## src/rtl/lock_access_controller.sv

```systemverilog
`default_nettype none
// ============================================================================
// Module   : lock_access_controller
// Brief    : 4-digit keypad lock with consecutive-failure lockout, entry
//            timeout and registered status outputs. Defining LOCK_PROG_EN
//            enables reprogramming of the code from the OPEN state.
// Revision : 1.0 - initial release
// ============================================================================
module lock_access_controller #(
    parameter logic [7:0] CODE_DEFAULT   = 8'h2D,
    parameter int         MAX_FAIL       = 3,
    parameter int         LOCKOUT_CYCLES = 16,
    parameter int         OPEN_CYCLES    = 8,
    parameter int         TIMEOUT_CYCLES = 32
) (
    input  logic       clk,
    input  logic       rst,
    input  logic [3:0] btn,
    input  logic       prog_req,
    output logic       unlock,
    output logic       locked_out,
    output logic       entry_busy,
    output logic       prog_active,
    output logic [1:0] fail_cnt
);

    localparam int C_TMAX_OL = (OPEN_CYCLES > LOCKOUT_CYCLES) ? OPEN_CYCLES : LOCKOUT_CYCLES;
    localparam int C_TMAX    = (C_TMAX_OL > TIMEOUT_CYCLES) ? C_TMAX_OL : TIMEOUT_CYCLES;
    localparam int C_TW      = $clog2(C_TMAX + 1);

    typedef enum logic [2:0] {
        ST_IDLE    = 3'd0,
        ST_ENTRY   = 3'd1,
        ST_OPEN    = 3'd2,
        ST_LOCKOUT = 3'd3,
        ST_PROG    = 3'd4
    } state_t;

    state_t          r_state, w_state_n;
    logic [3:0]      r_btn_d;
    logic [1:0]      r_idx, w_idx_n;
    logic            r_mismatch, w_mismatch_n;
    logic [C_TW-1:0] r_timer, w_timer_n;
    logic [1:0]      r_fail, w_fail_n;
    logic [7:0]      w_code;

    logic [3:0]      w_evt;
    logic            w_any;
    logic            w_valid;
    logic [1:0]      w_digit;
    logic [1:0]      w_code_digit;
    logic            w_key_bad;
    logic            w_miss_all;
    logic [1:0]      w_fail_inc;
    logic            w_timer_exp;

`ifdef LOCK_PROG_EN
    logic [7:0]      r_code, w_code_n;
    logic [5:0]      r_new_code, w_new_code_n;

    assign w_code = r_code;
`else
    logic            w_unused_prog_req;

    assign w_code            = CODE_DEFAULT;
    assign w_unused_prog_req = prog_req;
`endif

    // Rising-edge detection: a held button yields exactly one key event.
    assign w_evt       = btn & ~r_btn_d;
    assign w_any       = |w_evt;
    assign w_valid     = w_any && ((w_evt & (w_evt - 4'd1)) == 4'd0);
    assign w_digit     = {w_evt[3] | w_evt[2], w_evt[3] | w_evt[1]};
    assign w_key_bad   = !w_valid || (w_digit != w_code_digit);
    assign w_miss_all  = r_mismatch | w_key_bad;
    assign w_fail_inc  = r_fail + 2'd1;
    assign w_timer_exp = (r_timer == C_TW'(1));
    assign fail_cnt    = r_fail;

    always_comb begin
        case (r_idx)
            2'd0:    w_code_digit = w_code[7:6];
            2'd1:    w_code_digit = w_code[5:4];
            2'd2:    w_code_digit = w_code[3:2];
            default: w_code_digit = w_code[1:0];
        endcase
    end

    always_comb begin
        w_state_n    = r_state;
        w_idx_n      = r_idx;
        w_mismatch_n = r_mismatch;
        w_timer_n    = r_timer;
        w_fail_n     = r_fail;
`ifdef LOCK_PROG_EN
        w_code_n     = r_code;
        w_new_code_n = r_new_code;
`endif
        case (r_state)
            ST_IDLE: begin
                if (w_any) begin
                    w_state_n    = ST_ENTRY;
                    w_idx_n      = 2'd1;
                    w_mismatch_n = w_key_bad;
                    w_timer_n    = C_TW'(TIMEOUT_CYCLES);
                end
            end
            ST_ENTRY: begin
                if (w_any) begin
                    if (r_idx == 2'd3) begin
                        w_idx_n      = 2'd0;
                        w_mismatch_n = 1'b0;
                        if (!w_miss_all) begin
                            w_state_n = ST_OPEN;
                            w_fail_n  = 2'd0;
                            w_timer_n = C_TW'(OPEN_CYCLES);
                        end else begin
                            w_fail_n = w_fail_inc;
                            if (w_fail_inc == 2'(MAX_FAIL)) begin
                                w_state_n = ST_LOCKOUT;
                                w_timer_n = C_TW'(LOCKOUT_CYCLES);
                            end else begin
                                w_state_n = ST_IDLE;
                                w_timer_n = '0;
                            end
                        end
                    end else begin
                        w_idx_n      = r_idx + 2'd1;
                        w_mismatch_n = w_miss_all;
                        w_timer_n    = C_TW'(TIMEOUT_CYCLES);
                    end
                end else if (w_timer_exp) begin
                    w_state_n    = ST_IDLE;
                    w_idx_n      = 2'd0;
                    w_mismatch_n = 1'b0;
                    w_timer_n    = '0;
                end else begin
                    w_timer_n = r_timer - C_TW'(1);
                end
            end
            ST_OPEN: begin
`ifdef LOCK_PROG_EN
                if (prog_req) begin
                    w_state_n = ST_PROG;
                    w_idx_n   = 2'd0;
                    w_timer_n = C_TW'(TIMEOUT_CYCLES);
                end else
`endif
                if (w_timer_exp) begin
                    w_state_n = ST_IDLE;
                    w_timer_n = '0;
                end else begin
                    w_timer_n = r_timer - C_TW'(1);
                end
            end
            ST_LOCKOUT: begin
                if (w_timer_exp) begin
                    w_state_n = ST_IDLE;
                    w_fail_n  = 2'd0;
                    w_timer_n = '0;
                end else begin
                    w_timer_n = r_timer - C_TW'(1);
                end
            end
`ifdef LOCK_PROG_EN
            ST_PROG: begin
                if (w_any) begin
                    if (!w_valid) begin
                        w_state_n = ST_IDLE;
                        w_idx_n   = 2'd0;
                        w_timer_n = '0;
                    end else if (r_idx == 2'd3) begin
                        // New code only takes effect once all four digits are in.
                        w_code_n  = {r_new_code, w_digit};
                        w_state_n = ST_IDLE;
                        w_idx_n   = 2'd0;
                        w_timer_n = '0;
                    end else begin
                        w_new_code_n = {r_new_code[3:0], w_digit};
                        w_idx_n      = r_idx + 2'd1;
                        w_timer_n    = C_TW'(TIMEOUT_CYCLES);
                    end
                end else if (w_timer_exp) begin
                    w_state_n = ST_IDLE;
                    w_idx_n   = 2'd0;
                    w_timer_n = '0;
                end else begin
                    w_timer_n = r_timer - C_TW'(1);
                end
            end
`endif
            default: begin
                w_state_n    = ST_IDLE;
                w_idx_n      = 2'd0;
                w_mismatch_n = 1'b0;
                w_timer_n    = '0;
            end
        endcase
    end

    always_ff @(posedge clk or posedge rst) begin
        if (rst) begin
            r_state    <= ST_IDLE;
            r_btn_d    <= 4'd0;
            r_idx      <= 2'd0;
            r_mismatch <= 1'b0;
            r_timer    <= '0;
            r_fail     <= 2'd0;
            unlock     <= 1'b0;
            locked_out <= 1'b0;
            entry_busy <= 1'b0;
        end else begin
            r_state    <= w_state_n;
            r_btn_d    <= btn;
            r_idx      <= w_idx_n;
            r_mismatch <= w_mismatch_n;
            r_timer    <= w_timer_n;
            r_fail     <= w_fail_n;
            unlock     <= (w_state_n == ST_OPEN);
            locked_out <= (w_state_n == ST_LOCKOUT);
            entry_busy <= (w_state_n == ST_ENTRY) || (w_state_n == ST_PROG);
        end
    end

`ifdef LOCK_PROG_EN
    always_ff @(posedge clk or posedge rst) begin
        if (rst) begin
            r_code      <= CODE_DEFAULT;
            r_new_code  <= 6'd0;
            prog_active <= 1'b0;
        end else begin
            r_code      <= w_code_n;
            r_new_code  <= w_new_code_n;
            prog_active <= (w_state_n == ST_PROG);
        end
    end
`else
    assign prog_active = 1'b0;
`endif

endmodule
`default_nettype wire

```

## config.mk

```make
export PLATFORM = asap7
export DESIGN_NAME = lock_access_controller
export DESIGN_NICKNAME = d
export VERILOG_FILES = /design/src/rtl/lock_access_controller.sv
export SDC_FILE = /design/constraint.sdc
export NUM_CORES = 1
export LEC_CHECK = 0
export BUFFER_PORTS_ARGS = -buffer_cell BUFx2_ASAP7_75t_R
export CAP_MARGIN = 20
export CORE_ASPECT_RATIO = 1.2
export CORE_MARGIN = 0.75
export CORE_UTILIZATION = 50
export CORNER = TC
export DETAILED_ROUTE_END_ITERATION = 7
export PLACE_DENSITY = 0.71
export SLEW_MARGIN = 20
export SYNTH_ARGS = -nofsm -noshare
export SYNTH_HDL_FRONTEND = slang
export SYNTH_SLANG_ARGS = --single-unit
```

## constraint.sdc

```tcl
# times in ps, capacitances in fF
create_clock -name clk -period 390 [get_ports clk]
set_clock_uncertainty 20 [all_clocks]
set_input_delay 58.5 -clock clk [delete_from_list [all_inputs] [get_ports clk]]
set_output_delay 58.5 -clock clk [all_outputs]
set_load 2 [all_outputs]
```

## asap7_excerpts/config.mk

```make
# From asap7/config.mk (excerpt)
# A value set with ?= is a default, which the design's own settings replace.
export DONT_USE_CELLS          = *x1p*_ASAP7* *xp*_ASAP7*
export DONT_USE_CELLS          += SDF* ICG*
export MIN_ROUTING_LAYER       ?= M2
export MIN_CLK_ROUTING_LAYER   ?= M4
export MAX_ROUTING_LAYER       ?= M7
```

## asap7_excerpts/tech.lef

```lef
# From asap7/lef/asap7_tech_1x_201209.lef (excerpt)
LAYER M2
  TYPE ROUTING ;
  DIRECTION HORIZONTAL ;
  WIDTH 0.018 ;
  PITCH 0.045 0.036 ;
END M2
LAYER M3
  TYPE ROUTING ;
  DIRECTION VERTICAL ;
  PITCH 0.036 ;
  WIDTH 0.018 ;
END M3
LAYER M4
  TYPE ROUTING ;
  DIRECTION HORIZONTAL ;
  PITCH 0.048 ;
  WIDTH 0.024 ;
END M4
LAYER M5
  TYPE ROUTING ;
  DIRECTION VERTICAL ;
  PITCH 0.048 ;
  WIDTH 0.024 ;
END M5
LAYER M6
  TYPE ROUTING ;
  DIRECTION HORIZONTAL ;
  PITCH 0.064 ;
  WIDTH 0.032 ;
END M6
LAYER M7
  TYPE ROUTING ;
  DIRECTION VERTICAL ;
  PITCH 0.064 ;
  WIDTH 0.032 ;
  TYPE ROUTING ;
  DIRECTION VERTICAL ;
END M7
# From asap7/lef/asap7sc7p5t_28_R_1x_220121a.lef (excerpt)
SITE asap7sc7p5t
  CLASS CORE ;
  SIZE 0.054 BY 0.270 ;
END asap7sc7p5t
```

## asap7_excerpts/setRC.tcl

```tcl
# From asap7/setRC.tcl (excerpt)
# Resistance in kohm and capacitance in fF, per um of wire. Final timing uses extracted values instead.
set_layer_rc -layer M2 -resistance 4.62311E-02 -capacitance 1.84542E-01
set_layer_rc -layer M3 -resistance 3.63251E-02 -capacitance 1.53955E-01
set_layer_rc -layer M4 -resistance 2.03083E-02 -capacitance 1.89434E-01
set_layer_rc -layer M5 -resistance 1.93005E-02 -capacitance 1.71593E-01
set_layer_rc -layer M6 -resistance 1.18619E-02 -capacitance 1.76146E-01
set_layer_rc -layer M7 -resistance 1.25311E-02 -capacitance 1.47030E-01
set_wire_rc -signal -resistance 3.23151E-02 -capacitance 1.73323E-01
set_wire_rc -clock -resistance 5.13971E-02 -capacitance 1.44549E-01
```

## asap7_excerpts/cells.lib

```liberty
/* Excerpt of the cell library that the flow read, with its values unchanged. Cells: for some kinds
   of gate, the type with the most total area after synthesis of run 1. It also covers part of the
   worst setup path after synthesis of run 1. Delay tables are given for some arcs of that path, cut
   to the rows and columns near its slews and loads. Of an arc's conditions, only those that set its
   delay on the path are kept. All files have the units and conditions of the first. Everything else
   is left out. */
/* asap7/lib/NLDM/asap7sc7p5t_AO_RVT_TT_nldm_211120.lib.gz */
library (asap7sc7p5t_AO_RVT_TT_nldm_211120) {
  delay_model : table_lookup;
  capacitive_load_unit (1,ff);
  leakage_power_unit : "1pW";
  time_unit : "1ps";
  voltage_unit : "1V";
  input_threshold_pct_fall : 50;
  input_threshold_pct_rise : 50;
  nom_temperature : 25;
  nom_voltage : 0.7;
  output_threshold_pct_fall : 50;
  output_threshold_pct_rise : 50;
  slew_lower_threshold_pct_fall : 10;
  slew_lower_threshold_pct_rise : 10;
  slew_upper_threshold_pct_fall : 90;
  slew_upper_threshold_pct_rise : 90;
  operating_conditions (PVT_0P7V_25C) {
    process : 1;
    temperature : 25;
    voltage : 0.7;
  }
  lu_table_template (delay_template_7x7_x1) {
    variable_1 : input_net_transition;
    variable_2 : total_output_net_capacitance;
  }
  cell (AO22x1_ASAP7_75t_R) {
    area : 0.13122;
    pin (Y) {
      direction : output;
      function : "(A1 * A2) + (B1 * B2)";
      max_capacitance : 46.08;
      timing () {
        related_pin : "A1";
        timing_sense : positive_unate;
        timing_type : combinational;
        when : "(A2 * !B1 * B2)";
        cell_fall (delay_template_7x7_x1) {
          index_1 ("40, 80");
          index_2 ("0.72, 1.44");
          values ( \
            "34.2114, 37.5139", \
            "41.7628, 45.2601" \
          );
        }
      }
    }
    pin (A1) {
      direction : input;
      capacitance : 0.373286;
    }
    pin (A2) {
      direction : input;
      capacitance : 0.408576;
    }
    pin (B1) {
      direction : input;
      capacitance : 0.396932;
    }
    pin (B2) {
      direction : input;
      capacitance : 0.423442;
    }
  }
  cell (AO32x2_ASAP7_75t_R) {
    area : 0.13122;
    pin (Y) {
      direction : output;
      function : "(A1 * A2 * A3) + (B1 * B2)";
      max_capacitance : 92.16;
      timing () {
        related_pin : "A2";
        timing_sense : positive_unate;
        timing_type : combinational;
        when : "(A1 * A3 * B1 * !B2)";
        cell_fall (delay_template_7x7_x1) {
          index_1 ("5, 10");
          index_2 ("2.88, 5.76");
          values ( \
            "39.0819, 45.5585", \
            "40.5098, 46.9345" \
          );
        }
      }
    }
    pin (A1) {
      direction : input;
      capacitance : 0.508399;
    }
    pin (A2) {
      direction : input;
      capacitance : 0.416656;
    }
    pin (A3) {
      direction : input;
      capacitance : 0.463995;
    }
    pin (B1) {
      direction : input;
      capacitance : 0.444464;
    }
    pin (B2) {
      direction : input;
      capacitance : 0.401344;
    }
  }
  cell (AOI21x1_ASAP7_75t_R) {
    area : 0.11664;
    leakage_power () {
      value : 126.959;
    }
    pin (Y) {
      direction : output;
      function : "(!A1 * !B) + (!A2 * !B)";
      max_capacitance : 23.04;
    }
    pin (A1) {
      direction : input;
      capacitance : 1.11252;
    }
    pin (A2) {
      direction : input;
      capacitance : 0.963289;
    }
    pin (B) {
      direction : input;
      capacitance : 1.13437;
    }
  }
  cell (AOI221x1_ASAP7_75t_R) {
    area : 0.20412;
    pin (Y) {
      direction : output;
      function : "(!A1 * !B1 * !C) + (!A1 * !B2 * !C) + (!A2 * !B1 * !C) + (!A2 * !B2 * !C)";
      max_capacitance : 46.08;
      timing () {
        related_pin : "B2";
        timing_sense : negative_unate;
        timing_type : combinational;
        when : "(A1 * !A2 * B1 * !C)";
        cell_rise (delay_template_7x7_x1) {
          index_1 ("10, 20, 40");
          index_2 ("0.72, 1.44");
          values ( \
            "14.8802, 19.101", \
            "17.4617, 21.7238", \
            "21.3203, 26.3189" \
          );
        }
      }
    }
    pin (A1) {
      direction : input;
      capacitance : 0.882277;
    }
    pin (A2) {
      direction : input;
      capacitance : 0.835462;
    }
    pin (B1) {
      direction : input;
      capacitance : 0.88196;
    }
    pin (B2) {
      direction : input;
      capacitance : 0.841105;
    }
    pin (C) {
      direction : input;
      capacitance : 0.869254;
    }
  }
}
/* asap7/lib/NLDM/asap7sc7p5t_INVBUF_RVT_TT_nldm_220122.lib.gz */
library (asap7sc7p5t_INVBUF_RVT_TT_nldm_211120) {
  lu_table_template (delay_template_7x7_x1) {
    variable_1 : input_net_transition;
    variable_2 : total_output_net_capacitance;
  }
  cell (BUFx3_ASAP7_75t_R) {
    area : 0.08748;
    pin (Y) {
      direction : output;
      function : "A";
      max_capacitance : 92.16;
      timing () {
        related_pin : "A";
        timing_sense : positive_unate;
        timing_type : combinational;
        cell_fall (delay_template_7x7_x1) {
          index_1 ("5, 10, 20, 40");
          index_2 ("2.88, 5.76");
          values ( \
            "18.8667, 22.6254", \
            "20.5664, 24.3236", \
            "24.2364, 27.9728", \
            "30.5576, 34.4179" \
          );
        }
      }
    }
    pin (A) {
      direction : input;
      capacitance : 0.62959;
    }
  }
}
/* asap7/lib/NLDM/asap7sc7p5t_SEQ_RVT_TT_nldm_220123.lib */
library (asap7sc7p5t_SEQ_RVT_TT_nldm_220123) {
  lu_table_template (delay_template_7x7) {
    variable_1 : input_net_transition;
    variable_2 : total_output_net_capacitance;
  }
  cell (DFFASRHQNx1_ASAP7_75t_R) {
    area : 0.37908;
    leakage_power () {
      value : 288.555;
    }
    pin (QN) {
      direction : output;
      function : "IQN";
      max_capacitance : 46.08;
      timing () {
        related_pin : "CLK";
        timing_sense : non_unate;
        timing_type : rising_edge;
        cell_fall (delay_template_7x7) {
          index_1 ("5, 10");
          index_2 ("2.88, 5.76, 11.52");
          values ( \
            "67.2161, 80.6453, 102.26", \
            "68.9454, 82.3745, 103.994" \
          );
        }
      }
    }
    pin (CLK) {
      direction : input;
      capacitance : 0.462899;
    }
    pin (D) {
      direction : input;
      capacitance : 0.561679;
    }
    pin (RESETN) {
      direction : input;
      capacitance : 0.73979;
    }
    pin (SETN) {
      direction : input;
      capacitance : 1.07945;
    }
    ff (IQN,IQNN) {
      clear : "!SETN";
      clocked_on : "CLK";
      next_state : "!D";
      preset : "!RESETN";
    }
  }
}
/* asap7/lib/NLDM/asap7sc7p5t_SIMPLE_RVT_TT_nldm_211120.lib.gz */
library (asap7sc7p5t_SIMPLE_RVT_TT_nldm_211120) {
  lu_table_template (delay_template_7x7_x1) {
    variable_1 : input_net_transition;
    variable_2 : total_output_net_capacitance;
  }
  cell (AND2x2_ASAP7_75t_R) {
    area : 0.08748;
    leakage_power () {
      value : 149.786;
    }
    pin (Y) {
      direction : output;
      function : "(A * B)";
      max_capacitance : 92.16;
    }
    pin (A) {
      direction : input;
      capacitance : 0.483326;
    }
    pin (B) {
      direction : input;
      capacitance : 0.526322;
    }
  }
  cell (NAND2x1_ASAP7_75t_R) {
    area : 0.08748;
    leakage_power () {
      value : 91.2355;
    }
    pin (Y) {
      direction : output;
      function : "(!A) + (!B)";
      max_capacitance : 46.08;
    }
    pin (A) {
      direction : input;
      capacitance : 0.990183;
    }
    pin (B) {
      direction : input;
      capacitance : 0.990331;
    }
  }
  cell (OR3x1_ASAP7_75t_R) {
    area : 0.08748;
    leakage_power () {
      value : 98.7865;
    }
    pin (Y) {
      direction : output;
      function : "(A) + (B) + (C)";
      max_capacitance : 46.08;
      timing () {
        related_pin : "A";
        timing_sense : positive_unate;
        timing_type : combinational;
        cell_fall (delay_template_7x7_x1) {
          index_1 ("10, 20");
          index_2 ("0.72, 1.44");
          values ( \
            "26.7856, 30.3813", \
            "29.6559, 33.2429" \
          );
        }
      }
    }
    pin (A) {
      direction : input;
      capacitance : 0.591509;
    }
    pin (B) {
      direction : input;
      capacitance : 0.553062;
    }
    pin (C) {
      direction : input;
      capacitance : 0.553348;
    }
  }
  cell (OR4x2_ASAP7_75t_R) {
    area : 0.11664;
    pin (Y) {
      direction : output;
      function : "(A) + (B) + (C) + (D)";
      max_capacitance : 92.16;
      timing () {
        related_pin : "B";
        timing_sense : positive_unate;
        timing_type : combinational;
        cell_fall (delay_template_7x7_x1) {
          index_1 ("10, 20, 40");
          index_2 ("2.88, 5.76");
          values ( \
            "48.8869, 56.2745", \
            "51.0314, 58.4394", \
            "55.7372, 63.1759" \
          );
        }
      }
    }
    pin (A) {
      direction : input;
      capacitance : 0.594252;
    }
    pin (B) {
      direction : input;
      capacitance : 0.551577;
    }
    pin (C) {
      direction : input;
      capacitance : 0.548324;
    }
    pin (D) {
      direction : input;
      capacitance : 0.565738;
    }
  }
}
```

**Word level (Yosys, flattened, before mapping)**

Cells that the tools add are included.

- Register bits after elaboration: 21
- Input port bits: 7
- Output and inout port bits: 6
- Logic and storage cells: 79

- Add/subtract/negate cells: 4
- Equal/unequal tests: 18
- Mux-type cells: 29
- Bitwise operators: 7
- Reduce and logical (&&, ||, !) cells: 12

Operators by type and width:

| cell | number |
|---|---|
| $mux W6 | 4 |
| $mux W2 | 9 |
| $pmux W6 S3 | 1 |
| $eq A3 B2 Y1 const B | 4 |
| $mux W3 | 4 |
| $pmux W2 S3 | 2 |
| $mux W5 | 2 |
| $pmux W3 S3 | 1 |
| $and A4 B4 Y4 | 2 |
| $ne A2 B2 Y1 const B | 4 |
| $eq A2 B2 Y1 const B | 3 |
| $eq A3 B1 Y1 const B | 2 |
| $eq A6 B1 Y1 const B | 1 |
| $sub A6 B1 Y6 const B | 1 |
| $add A2 B1 Y2 const B | 2 |
| $logic_not A4 Y1 | 1 |
| $mux W1 | 4 |
| $not A4 Y4 | 1 |
| $pmux W2 S2 | 1 |
| $reduce_and A4 Y1 | 1 |
| $reduce_or A4 Y1 | 1 |
| $sub A4 B1 Y4 const B | 1 |
| $eq A3 B3 Y1 const B | 1 |
| $logic_not A3 Y1 | 1 |
| 13 further kinds | 16 |

**Longest topological paths before layout**

Gate-level depths: netlist of run 1.

- Depth after elaboration: 15
- Mapped depth: 7
- Mapped depth without buffers: 5

**Worst setup path before layout of run 1**

OpenSTA, ideal clock, no wires.

- Kind: register to register
- Start: register r_btn_d[3]
- End: register unlock
- Setup time: 28.5 ps
- Data arrival time: 269.0 ps
- Required time: 341.5 ps
- Setup slack: 72.6 ps
- Stages on the path, launching flop included: 7
- Path buffers: 1
- Period minus slack after synthesis: 317.4 ps
- Cells stage by stage: DFFASRHQNx1 AO22x1 BUFx3 OR3x1 AO32x2 OR4x2 AOI221x1

- Longest elaborated chain between the ends: 14
- Elaborated cells between the ends (all ways): 19
- Classes of those cells: add/sub: 1; eq/ne: 2; mux: 5; bitwise: 6; reduce/logical: 5

Ends and longest elaborated chain:

| item | RTL line | text |
|---|---|---|
| start, declared | 40 | `logic [3:0] r_btn_d;` |
| start signal, assigned | 214 | `r_btn_d <= btn;` |
| $not A4 Y4 (*) | 70 | `assign w_evt = btn & ~r_btn_d;` |
| $and A4 B4 Y4 (*) | 70 |  |
| $sub A4 B1 Y4 | 72 | `assign w_valid = w_any && ((w_evt & (w_evt - 4'd1)) == 4'd0);` |
| $and A4 B4 Y4 | 72 |  |
| $logic_not A4 Y1 | 72 |  |
| $logic_and A1 B1 Y1 | 72 |  |
| $logic_not A1 Y1 | 74 | `assign w_key_bad = !w_valid \|\| (w_digit != w_code_digit);` |
| $logic_or A1 B1 Y1 | 74 |  |
| $or A1 B1 Y1 | 75 | `assign w_miss_all = r_mismatch \| w_key_bad;` |
| $mux W2 | 113 | `if (!w_miss_all) begin` |
| $mux W3 | 110 | `if (r_idx == 2'd3) begin` |
| $mux W3 | 109 | `if (w_any) begin` |
| $pmux W3 S3 (*) | 99 | `case (r_state)` |
| $eq A3 B2 Y1 (*) | 219 | `unlock <= (w_state_n == ST_OPEN);` |
| end signal, assigned | 219 |  |
| end, declared | 20 | `output logic unlock,` |

Every way passes the cells marked *; elsewhere a longest branch is shown, timed or not.
A chain may end at the register's enable or synchronous reset.

**Worst setup path in the final report of run 1**

- Start: register r_idx[0]
- End: register unlock

- Longest elaborated chain between the ends: 10
- Elaborated cells between the ends (all ways): 13
- Classes of those cells: eq/ne: 5; mux: 5; bitwise: 1; reduce/logical: 2

Ends and longest elaborated chain:

| item | RTL line | text |
|---|---|---|
| start, declared | 41 | `logic [1:0] r_idx, w_idx_n;` |
| start signal, assigned | 215 | `r_idx <= w_idx_n;` |
| $eq A2 B2 Y1 (tied with other cells) | 81 | `case (r_idx)` |
| $pmux W2 S3 | 81 |  |
| $ne A2 B2 Y1 | 74 |  |
| $logic_or A1 B1 Y1 | 74 |  |
| $or A1 B1 Y1 | 75 |  |
| $mux W2 | 113 |  |
| $mux W3 (*) | 110 |  |
| $mux W3 (*) | 109 |  |
| $pmux W3 S3 (*) | 99 |  |
| $eq A3 B2 Y1 (*) | 219 |  |

Marks and branches as above.

**Cells and area after synthesis of run 1, for the excerpt's cell types**

Cells by type:

| library cell | number | area (um2) |
|---|---|---|
| DFFASRHQNx1 | 20 | 7.582 |
| NAND2x1 | 12 | 1.050 |
| AND2x2 | 9 | 0.787 |
| AOI21x1 | 6 | 0.700 |
| OR3x1 | 8 | 0.700 |
| AO22x1 | 3 | 0.394 |
| OR4x2 | 2 | 0.233 |
| AOI221x1 | 1 | 0.204 |
| AO32x2 | 1 | 0.131 |
| BUFx3 | 1 | 0.087 |
| other types (26) | 74 | 7.159 |
| total | 137 | 19.027 |

**Cell delays on the worst setup path before layout of run 1**

OpenSTA, ideal clock, no wires.

- Kind: register to register
- Clock arrival at the launching flip-flop: 0.0 ps

Arcs:

| library cell | arc | edges | slew at the input (ps) | fanout | load capacitance (fF) | cell delay (ps) | output arrival (ps) |
|---|---|---|---|---|---|---|---|
| DFFASRHQNx1 | CLK to QN | rise to fall | 0.0 | 5 | 3.40 | 67.9 | 67.9 |
| AO22x1 | A1 to Y | fall to fall | 41.5 | 1 | 0.63 | 34.1 | 102.0 |
| BUFx3 | A to Y | fall to fall | 11.2 | 8 | 5.05 | 23.8 | 125.8 |
| OR3x1 | A to Y | fall to fall | 16.0 | 1 | 0.41 | 27.0 | 152.8 |
| AO32x2 | A2 to Y | fall to fall | 9.9 | 6 | 3.77 | 42.5 | 195.2 |
| OR4x2 | B to Y | fall to fall | 22.5 | 5 | 4.46 | 55.7 | 250.9 |
| AOI221x1 | B2 to Y | fall to rise | 28.1 | 1 | 0.56 | 18.0 | 269.0 |

- Data arrival time: 269.0 ps
- Required time: 341.5 ps
- Setup slack: 72.6 ps

==> flow_summary.yaml, run 1 <==
route:
  first_iter_violations: 9
  vias: 1353
  drc: 0
  routed_wl_um: 320
  wl_m4_um: 16
  wl_m2_um: 123
  firstDrtPassIters: 2
  ant_nets: 0
  wl_m3_um: 173
  routed_via_density: 6.29
  wl_per_cell_um: 1.49
setup_path:
  crit_end: "unlock$_DFF_PP0_"
  crit_family: "simple AND/OR/NAND/NOR gates"
  end_kind: "flip-flop"
  r2r-end: "unlock$_DFF_PP0_"
  crit_cells: 5
  rrSetupSlack_ps: 51
  cp_num_buf_inv: 0
  path_class: "flip-flop to flip-flop"
  crit_path_max_fanout: 7
  cp.required_ps: 399
  rr_worst_depth: 5
  crit_arrival_ps: 348
  critical_path.startpoint: "r_idx[0]$_DFFE_PP0P_"
  start_kind: "flip-flop"
  cpMaxStageDelayCell: "DFFASRHQNx1"
  reg2reg_from: "r_idx[0]$_DFFE_PP0P_"
  max_stage_delay_ps: 94
  path_cells: "AND2x4 > OR5x1 > AO32x2 > OR4x2 > AOI221x1"
global_route:
  gr-usage-all-layers_pct: 7.19
  grt_pass1_vias: 1282
  grt_max_degree: 21
  grt_pass1_wl_um: 554
  overflow: 0
die:
  num_rows: 24
  initial_core_util_pct: 52.3
  die_x_um: 7.13
  fp.dieH_um: 8.26
  core_area_um2: 36.4
  pin_count: 13
  die-area_um2: 58.9
clock_tree:
  clkSinkCount: 20
  clk_pin_slew_ps: 35
  cts_tree: "done"
  cts_resized: 0
  cts_max_path_buffers: 2
  root_buffer: "BUFx2"
  cts_buffers: 3
  h-tree-depth: 1
  clock_latency_ps: 47
logic_synthesis:
  synth_cell_types: 36
  synth_top_area_share_pct: 39.8
  seq_area_frac_synth_pct: 39.8
  ys_ff_latch: 20
  synthTopCellsByArea: "DFFASRHQNx1, NAND2x1, AND2x2, AOI21x1, OR3x1"
  synth_cells: 137
  yosysWarnings: 1
  post-synth-top-area-cell: "DFFASRHQNx1"
  synthesis.area_um2: 19.0
  avgSynthCellArea_um2: 0.139
timing:
  grt_setup_unrepaired: "false"
  final_max_slew_viol_count: 0
  period_needed_ps: 339
  setup_viol: 0
  holdWs_ps: 6.70
  post-route-period-util_pct: 87.0
  fmax_ghz: 2.95
  hold_viol: 0
  slew_headroom_pct: 46.8
  fin_setup_tns_ps: 0
  worst_slew_pin_slew_ps: 170
outcome:
  outcome: "completed"
pwr:
  clkPwrFrac_pct: 34.0
  internal-power_uw: 57.1
  max-vdd-ir-drop_uv: 1720
  p_leak_uw: 0.0178
  power-per-cell-area_nw_per_um2: 3800
  switching_share_pct: 31.6
  p_switching_uw: 26.4
  p_comb_share_pct: 11.8
  seqPwrFrac_pct: 54.2
min_path:
  hp-class: "input port to flip-flop"
place:
  place_inst: 207
  gp_congestion: 0.482
  dp_hpwl_um: 242
  portBuffers: 10
  dpl_cell_area_um2: 21.4
layout:
  nFillCells: 210
  antenna_cells: 0
  final_core_util_pct: 60.4
  multi_input_area_um2: 10.2
  regArea_um2: 7.58
  syn_to_final_growth_pct: 15.5
  final_cell_mix: "DFFASRHQNx1, TIEHIx1, BUFx2, INVx1, NAND2x1"
  finalNonFillerCells: 215
  nets: 175
  drive_gt1_share_pct: 29.9
  postLayoutCellArea_um2: 22.0
flow_run:
  drv_cap: 0
==> stage by stage <==
stage          worst slack [ps]  power, uW
2_1_floorplan              72.6       54.1
3_3_place_gp               53.3       55.8
3_5_place_dp               52.9       56.0
4_1_cts                    53.5       84.2
5_1_grt                    43.8       86.8
6_report                   50.8       83.5
==> cell families after synthesis <==
kind of cell	share of synthesized area (%)
AOI/OAI and AO/OA	25.4
xor gates and xnor gates	0.843
buffers and inverters	6.13
DFF	39.8
other	0.460
and+or+nand+nor	27.3
==> power groups by stage <==
stage,sequential (uW),clock [uW],combinational (uW)
after floorplan,46.8,0,7.37
after global placement,46.8,0,8.94
after detailed placement,46.9,0,9.11
after CTS,45.2,29.2,9.78
after global routing,45.2,31.0,10.5
final,45.3,28.4,9.84
==> registers in the layout, summed over array words and instances, names as in the netlist <==
name        cells
unlock          1
entry_busy      1
fail_cnt        2
r_state         2
r_mismatch      1
r_timer         6
r_btn_d         4
locked_out      1
r_idx           2
==> cell type report <==
type	count	share of cell area [%]
Timing Repair Buffer	14	4.64
Clock buffer	3	0.995
Clock inverter	1	0.332
Multi-Input combinational cell	95	46.4
Tap cell	48	6.37
Tie cell	21	4.18
Sequential cell	20	34.5
Inverter	13	2.59
==> cells in the mapped netlist <==
library cell  number
AO211x2            1
OA22x2             2
OAI22x1            2
AO221x1            2
OR3x1              8
AOI22x1            2
NOR3x1             1
TIEHIx1            1
AO221x2            1
AND5x1             1
AND3x1             5
TIELOx1            1
BUFx3              1
DFFASRHQNx1       20
AND2x4             1
AND4x1             3
AND2x2             9
NOR2x1             6
NAND2x1           12
OR5x1              1
AO32x2             1
AO21x1             6
BUFx2              5
OR2x4              2
XOR2x2             1
OA21x2             5
OA211x2            3
AO22x1             3
AND4x2             1
AOI21x1            6
OR2x2              3
OR4x2              2
AOI221x1           1
BUFx6f             1
INVx1             13
OAI21x1            4
==> worst register-to-register path, stage by stage, from the launching register on <==
cell and delay (ps):
DFFASRHQNx1 94, AND2x4 36, OR5x1 45, AO32x2 47, OR4x2 59, AOI221x1 21
==> worst min path at each step <==
| stage | start | endpoint | slack, ps | cells past startpoint |
|---|---|---|---|---|
| final | btn[0] | r_btn_d[0]$_DFF_PP0_ | 7 | 2 |
| after global placement | r_timer[5]$_DFFE_PP0P_ | r_timer[5]$_DFFE_PP0P_ | 47 | 1 |
| after CTS | btn[2] | r_btn_d[2]$_DFF_PP0_ | 6 | 2 |
| after global routing | btn[2] | r_btn_d[2]$_DFF_PP0_ | 4 | 2 |
| after floorplan | btn[0] | r_btn_d[0]$_DFF_PP0_ | 28 | 0 |
| after detailed placement | r_timer[5]$_DFFE_PP0P_ | r_timer[5]$_DFFE_PP0P_ | 47 | 1 |
==> routing by layer <==
metal,up-vias,part of all wire (%),global-route usage (%)
M7,-,0,0
M6,0,0,0
M5,0,2.2,2.26
M4,9,5.0,1.37
M3,53,54,15.4
M2,770,38,15.6
M1,521,-,-
==> timing repair <==
action | 4_1_cts | 5_1_grt
endpoints found under the setup margin | 0 | 0
setup buffers | 0 | 0
hold buffers | 4 | 0
endpoints found under the hold margin | 4 | 0
Note: power is estimated with default switching activity, not from simulation.
==> run 2, diff against run 1 <==
--- a/config.mk
+++ b/config.mk
@@ -5,14 +5,13 @@
 export SDC_FILE = /design/constraint.sdc
 export NUM_CORES = 1
 export LEC_CHECK = 0
-export BUFFER_PORTS_ARGS = -buffer_cell BUFx2_ASAP7_75t_R
 export CAP_MARGIN = 20
 export CORE_ASPECT_RATIO = 1.2
 export CORE_MARGIN = 0.75
-export CORE_UTILIZATION = 50
+export CORE_UTILIZATION = 35
 export CORNER = TC
 export DETAILED_ROUTE_END_ITERATION = 7
-export PLACE_DENSITY = 0.71
+export DONT_BUFFER_PORTS = 1
 export SLEW_MARGIN = 20
 export SYNTH_ARGS = -nofsm -noshare
 export SYNTH_HDL_FRONTEND = slang
==> run 2 against run 1 <==
  * Global-route usage is 1.9 points lower
  * Sequential power hardly changed
  * Largest cell class unchanged
  * Sequential share of layout area is 0.23 points lower
  * Combinational power is 2.3% lower
  * Cell count is 3.7% higher
  * Via count is 1.9% lower
  * Power is 0.38% higher
  * Final area is 0.66% higher
  * Clock power is 2% higher
  * Register-to-register slack hardly changed
  * Non-clock buffer count is 2 lower
==> flow_summary.yaml, run 2 (synthesis results as in run 1) <==
layout:
  final_cell_mix: "DFFASRHQNx1, TIEHIx1, BUFx2, INVx1, NAND2x1"
  postLayoutCellArea_um2: 22.1
  top_register: "r_timer"
  largestRegisters: "r_timer x6, r_btn_d x4"
  largest_reg_flops: 6
  nets: 173
  antenna_cells: 0
  syn_to_final_growth_pct: 16.2
  drive_gt1_share_pct: 29.1
  nFillCells: 274
timing:
  period_needed_ps: 340
  hold_viol: 0
  post-route-period-util_pct: 87.1
  grt_setup_unrepaired: "false"
  fmax_ghz: 2.94
  final_max_slew_viol_count: 0
  setup_viol: 0
  slew_headroom_pct: 45.7
  holdWs_ps: 10.3
  worst_slew_pin_slew_ps: 174
  fin_setup_tns_ps: 0
place:
  gp_congestion: 0.500
  dpl_cell_area_um2: 21.0
  dp_hpwl_um: 238
  portBuffers: 0
global_route:
  gr-usage-all-layers_pct: 5.27
  grt_pass1_wl_um: 528
  grt_max_degree: 21
  grt_pass1_vias: 1210
  overflow: 0
route:
  drc: 0
  first_iter_violations: 13
  vias: 1327
  routed_via_density: 5.95
  wl_per_cell_um: 1.41
  routed_wl_um: 315
  ant_nets: 0
  firstDrtPassIters: 2
die:
  die-area_um2: 78.8
  num_rows: 29
  fp.dieH_um: 9.58
  pin_count: 13
  core_area_um2: 52.4
  die_x_um: 8.23
  initial_core_util_pct: 36.3
setup_path:
  reg2reg_from: "r_idx[0]$_DFFE_PP0P_"
  end_kind: "flip-flop"
  max_stage_delay_ps: 94
  start_kind: "flip-flop"
  cp_num_buf_inv: 0
  crit_arrival_ps: 349
  critical_path.startpoint: "r_idx[0]$_DFFE_PP0P_"
  r2r-end: "unlock$_DFF_PP0_"
  crit_end: "unlock$_DFF_PP0_"
  cpMaxStageDelayCell: "DFFASRHQNx1"
  path_cells: "AND2x4 > OR5x1 > AO32x2 > OR4x2 > AOI221x1"
  crit_family: "simple AND/OR/NAND/NOR gates"
  crit_path_max_fanout: 7
  path_class: "flip-flop to flip-flop"
  rrSetupSlack_ps: 50
  cp.required_ps: 399
  rr_worst_depth: 5
  crit_cells: 5
clock_tree:
  h-tree-depth: 1
  cts_tree: "done"
  clk_pin_slew_ps: 37
  cts_resized: 0
  cts_max_path_buffers: 2
  clock_latency_ps: 48
  clkSinkCount: 20
  root_buffer: "BUFx2"
  cts_buffers: 3
  post-cts-setup-buffers: 0
pwr:
  p_leak_uw: 0.0173
  power-per-cell-area_nw_per_um2: 3790
  max-vdd-ir-drop_uv: 1110
  total_power_uw: 83.8
flow_run:
  drv_cap: 0
outcome:
  outcome: "completed"
min_path:
  hp-class: "input port to async pin"
-- run 2: cell types whose count changed in the layout (fill, tap and decap cells not counted), sizes merged --
cell / delta
BUF: -2
-- run 2: worst min path at each step --
| stage | end | slack, ps |
|---|---|---|
| after global placement | r_btn_d[0]$_DFF_PP0_ | 28 |
| after detailed placement | r_btn_d[0]$_DFF_PP0_ | 28 |
| after CTS | r_btn_d[1]$_DFF_PP0_ | 0.5 |
| final | unlock$_DFF_PP0_ | 10 |
| after floorplan | r_btn_d[0]$_DFF_PP0_ | 28 |
| after global routing | r_btn_d[2]$_DFF_PP0_ | 15 |
-- run 2: area by class of cell --
| cell class | instances | area, um2 | area share, % |
|---|---|---|---|
| Multi-Input combinational cell | 95 | 10.2 | 46.1 |
| Sequential cell | 20 | 7.58 | 34.3 |
| Tap cell | 58 | 1.69 | 7.65 |
| Tie cell | 21 | 0.919 | 4.15 |
| Timing Repair Buffer | 12 | 0.875 | 3.96 |
| Inverter | 13 | 0.569 | 2.57 |
| Clock buffer | 3 | 0.219 | 0.989 |
| Clock inverter | 1 | 0.0729 | 0.330 |
-- run 2: where the power goes --
group | leakage [uW] | internal (uW) | switching [uW]
Combinational | 0.0134 | 3.86 | 5.74
Sequential | 0.00358 | 44.5 | 0.697
Clock | 0.000281 | 9.07 | 19.9
-- run 2: timing repair --
action / CTS / global route
endpoints found under the hold margin: 4 / 3
hold buffers: 9 / 3
endpoints found under the setup margin: 0 / 0
-- run 2: stage by stage --
step | setup slack, ps | cells | util [%]
after floorplan | 72.6 | 156 | -
after global placement | 53.9 | 207 | 40.0
after detailed placement | 53.0 | 207 | 40.0
after CTS | 50.3 | 220 | 41.8
after global routing | 42.6 | 223 | 42.2
final | 50.4 | 223 | 42.2
-- run 2: layer usage --
metal	wire length (um)	GRT usage, %	part of all wire, %
M2	130	11.8	41
M3	155	10.7	49
M4	20	1.22	6.3
M5	8	2.02	2.5
M6	0	0	0
M7	0	0	0
==> run 3, diff against run 2 <==
==> constraint.sdc (replaced) <==
# times in ps, capacitances in fF
create_clock -name clk -period 421 [get_ports clk]
set_clock_uncertainty 20 [all_clocks]
set_input_delay 63.15 -clock clk [delete_from_list [all_inputs] [get_ports clk]]
set_output_delay 63.15 -clock clk [all_outputs]
set_load 2 [all_outputs]
==> run 3 against run 2 <==
  * Global-route usage barely moved
  * Power down 0.89%
  * Largest power group unchanged
  * Worst setup slack gained 31 ps
  * Cell count fell by 1.8%
  * Flip-flop and latch count unchanged
  * Register-to-register slack improved by 31 ps
  * Via count down 2.3%
  * Critical endpoint unchanged
  * Die area is the same
==> flow_summary.yaml, run 3 (synthesis results as in run 1) <==
clock_tree:
  cts_max_path_buffers: 2
  clock_latency_ps: 47
  cts_resized: 0
  post-cts-setup-buffers: 0
  h-tree-depth: 1
  cts_buffers: 3
  postCtsHoldBufs: 8
  clkSinkCount: 20
  root_buffer: "BUFx2"
  clk_pin_slew_ps: 35
  cts_tree: "done"
die:
  initial_core_util_pct: 36.3
  num_rows: 29
  die_x_um: 8.23
  core_area_um2: 52.4
  pin_count: 13
  die-area_um2: 78.8
  fp.dieH_um: 9.58
route:
  drc: 0
  first_iter_violations: 37
  ant_nets: 0
  firstDrtPassIters: 3
  vias: 1296
  routed_wl_um: 317
  routed_via_density: 5.92
  wl_per_cell_um: 1.45
timing:
  worst_slew_pin_slew_ps: 174
  grt_setup_unrepaired: "false"
  final_max_slew_viol_count: 0
  period_needed_ps: 339
  holdWs_ps: 6.90
  post-route-period-util_pct: 80.6
  fin_setup_tns_ps: 0
  slew_headroom_pct: 45.6
  setup_viol: 0
  fmax_ghz: 2.95
  hold_viol: 0
layout:
  top_register: "r_timer"
  nets: 169
  syn_to_final_growth_pct: 15.2
  largest_reg_flops: 6
  multi_input_area_um2: 10.2
  nFillCells: 275
  largestRegisters: "r_timer x6, r_btn_d x4"
  antenna_cells: 0
  final_cell_mix: "DFFASRHQNx1, TIEHIx1, INVx1, NAND2x1, BUFx2"
  drive_gt1_share_pct: 27.3
  regArea_um2: 7.58
place:
  dp_hpwl_um: 239
  portBuffers: 0
  gp_congestion: 0.501
global_route:
  overflow: 0
  grt_pass1_wl_um: 542
  grt_max_degree: 21
  grt_pass1_vias: 1284
  gr-usage-all-layers_pct: 5.31
flow_run:
  drv_cap: 0
setup_path:
  max_stage_delay_ps: 93
  cp_num_buf_inv: 0
  path_class: "flip-flop to flip-flop"
  crit_path_max_fanout: 7
  cpMaxStageDelayCell: "DFFASRHQNx1"
  crit_family: "simple AND/OR/NAND/NOR gates"
  crit_arrival_ps: 347
  path_cells: "AND2x4 > OR5x1 > AO32x2 > OR4x2 > AOI221x1"
  cp.required_ps: 429
  start_kind: "flip-flop"
  end_kind: "flip-flop"
outcome:
  outcome: "completed"
pwr:
  power-per-cell-area_nw_per_um2: 3790
  max-vdd-ir-drop_uv: 831
  p_leak_uw: 0.0172
min_path:
  hp-class: "input port to flip-flop"
==> run 3: changes by cell type in the layout (fill, tap and decap cells not counted), sizes merged <==
cell	previous run	this run
BUF	15	12
INV	14	13
==> run 3: final cells by class <==
cell class / count / share of cell area [%]
multi-input cells: 95 / 46.5
tie cells: 21 / 4.19
inverters: 13 / 2.59
flip-flops and latches: 20 / 34.6
clock buffers: 4 / 1.80
repair buffers: 8 / 2.66
well taps: 58 / 7.71
==> run 3: path summary, 6_finish.rpt <==
check / from / end / slack, ps / depth (start not counted)
min in group asynchronous: rst / locked_out$_DFF_PP0_ / 17 / 1
worst max-delay path: r_idx[0]$_DFFE_PP0P_ / unlock$_DFF_PP0_ / 82 / 5
worst min register to register: r_timer[5]$_DFFE_PP0P_ / r_timer[5]$_DFFE_PP0P_ / 44 / 1
worst max register to register: r_idx[0]$_DFFE_PP0P_ / unlock$_DFF_PP0_ / 82 / 5
max in group asynchronous: rst / fail_cnt[1]$_DFFE_PP0P_ / 335 / 1
worst min-delay path: btn[0] / r_btn_d[0]$_DFF_PP0_ / 7 / 2
==> run 3: where the power goes <==
group / switching [uW] / total, uW / internal [uW]
registers: 0.657 / 41.9 / 41.3
logic: 5.22 / 8.33 / 3.10
clock network: 17.4 / 32.7 / 15.3
==> run 3: per-layer routing <==
layer / GRT usage [%] / up-vias / wire length (um)
M7: 0 / - / 0
M5: 1.85 / 0 / 6
M1: - / 509 / -
M3: 10.6 / 40 / 163
M6: 0 / 0 / 0
M2: 12.1 / 737 / 130
M4: 1.27 / 10 / 17
==> run 3: stage by stage <==
stage | instance area (um2) | power (uW) | util [%] | setup WS [ps] | cells
after detailed placement | 21.0 | 50.4 | 40.0 | 84.2 | 207
after CTS | 21.9 | 84.0 | 41.8 | 81.7 | 219
after global routing | 21.9 | 86.3 | 41.8 | 71.9 | 219
after global placement | 21.0 | 50.3 | 40.0 | 84.8 | 207
after floorplan | 19.9 | 50.1 | - | 104 | 156
final | 21.9 | 83.0 | 41.8 | 81.5 | 219
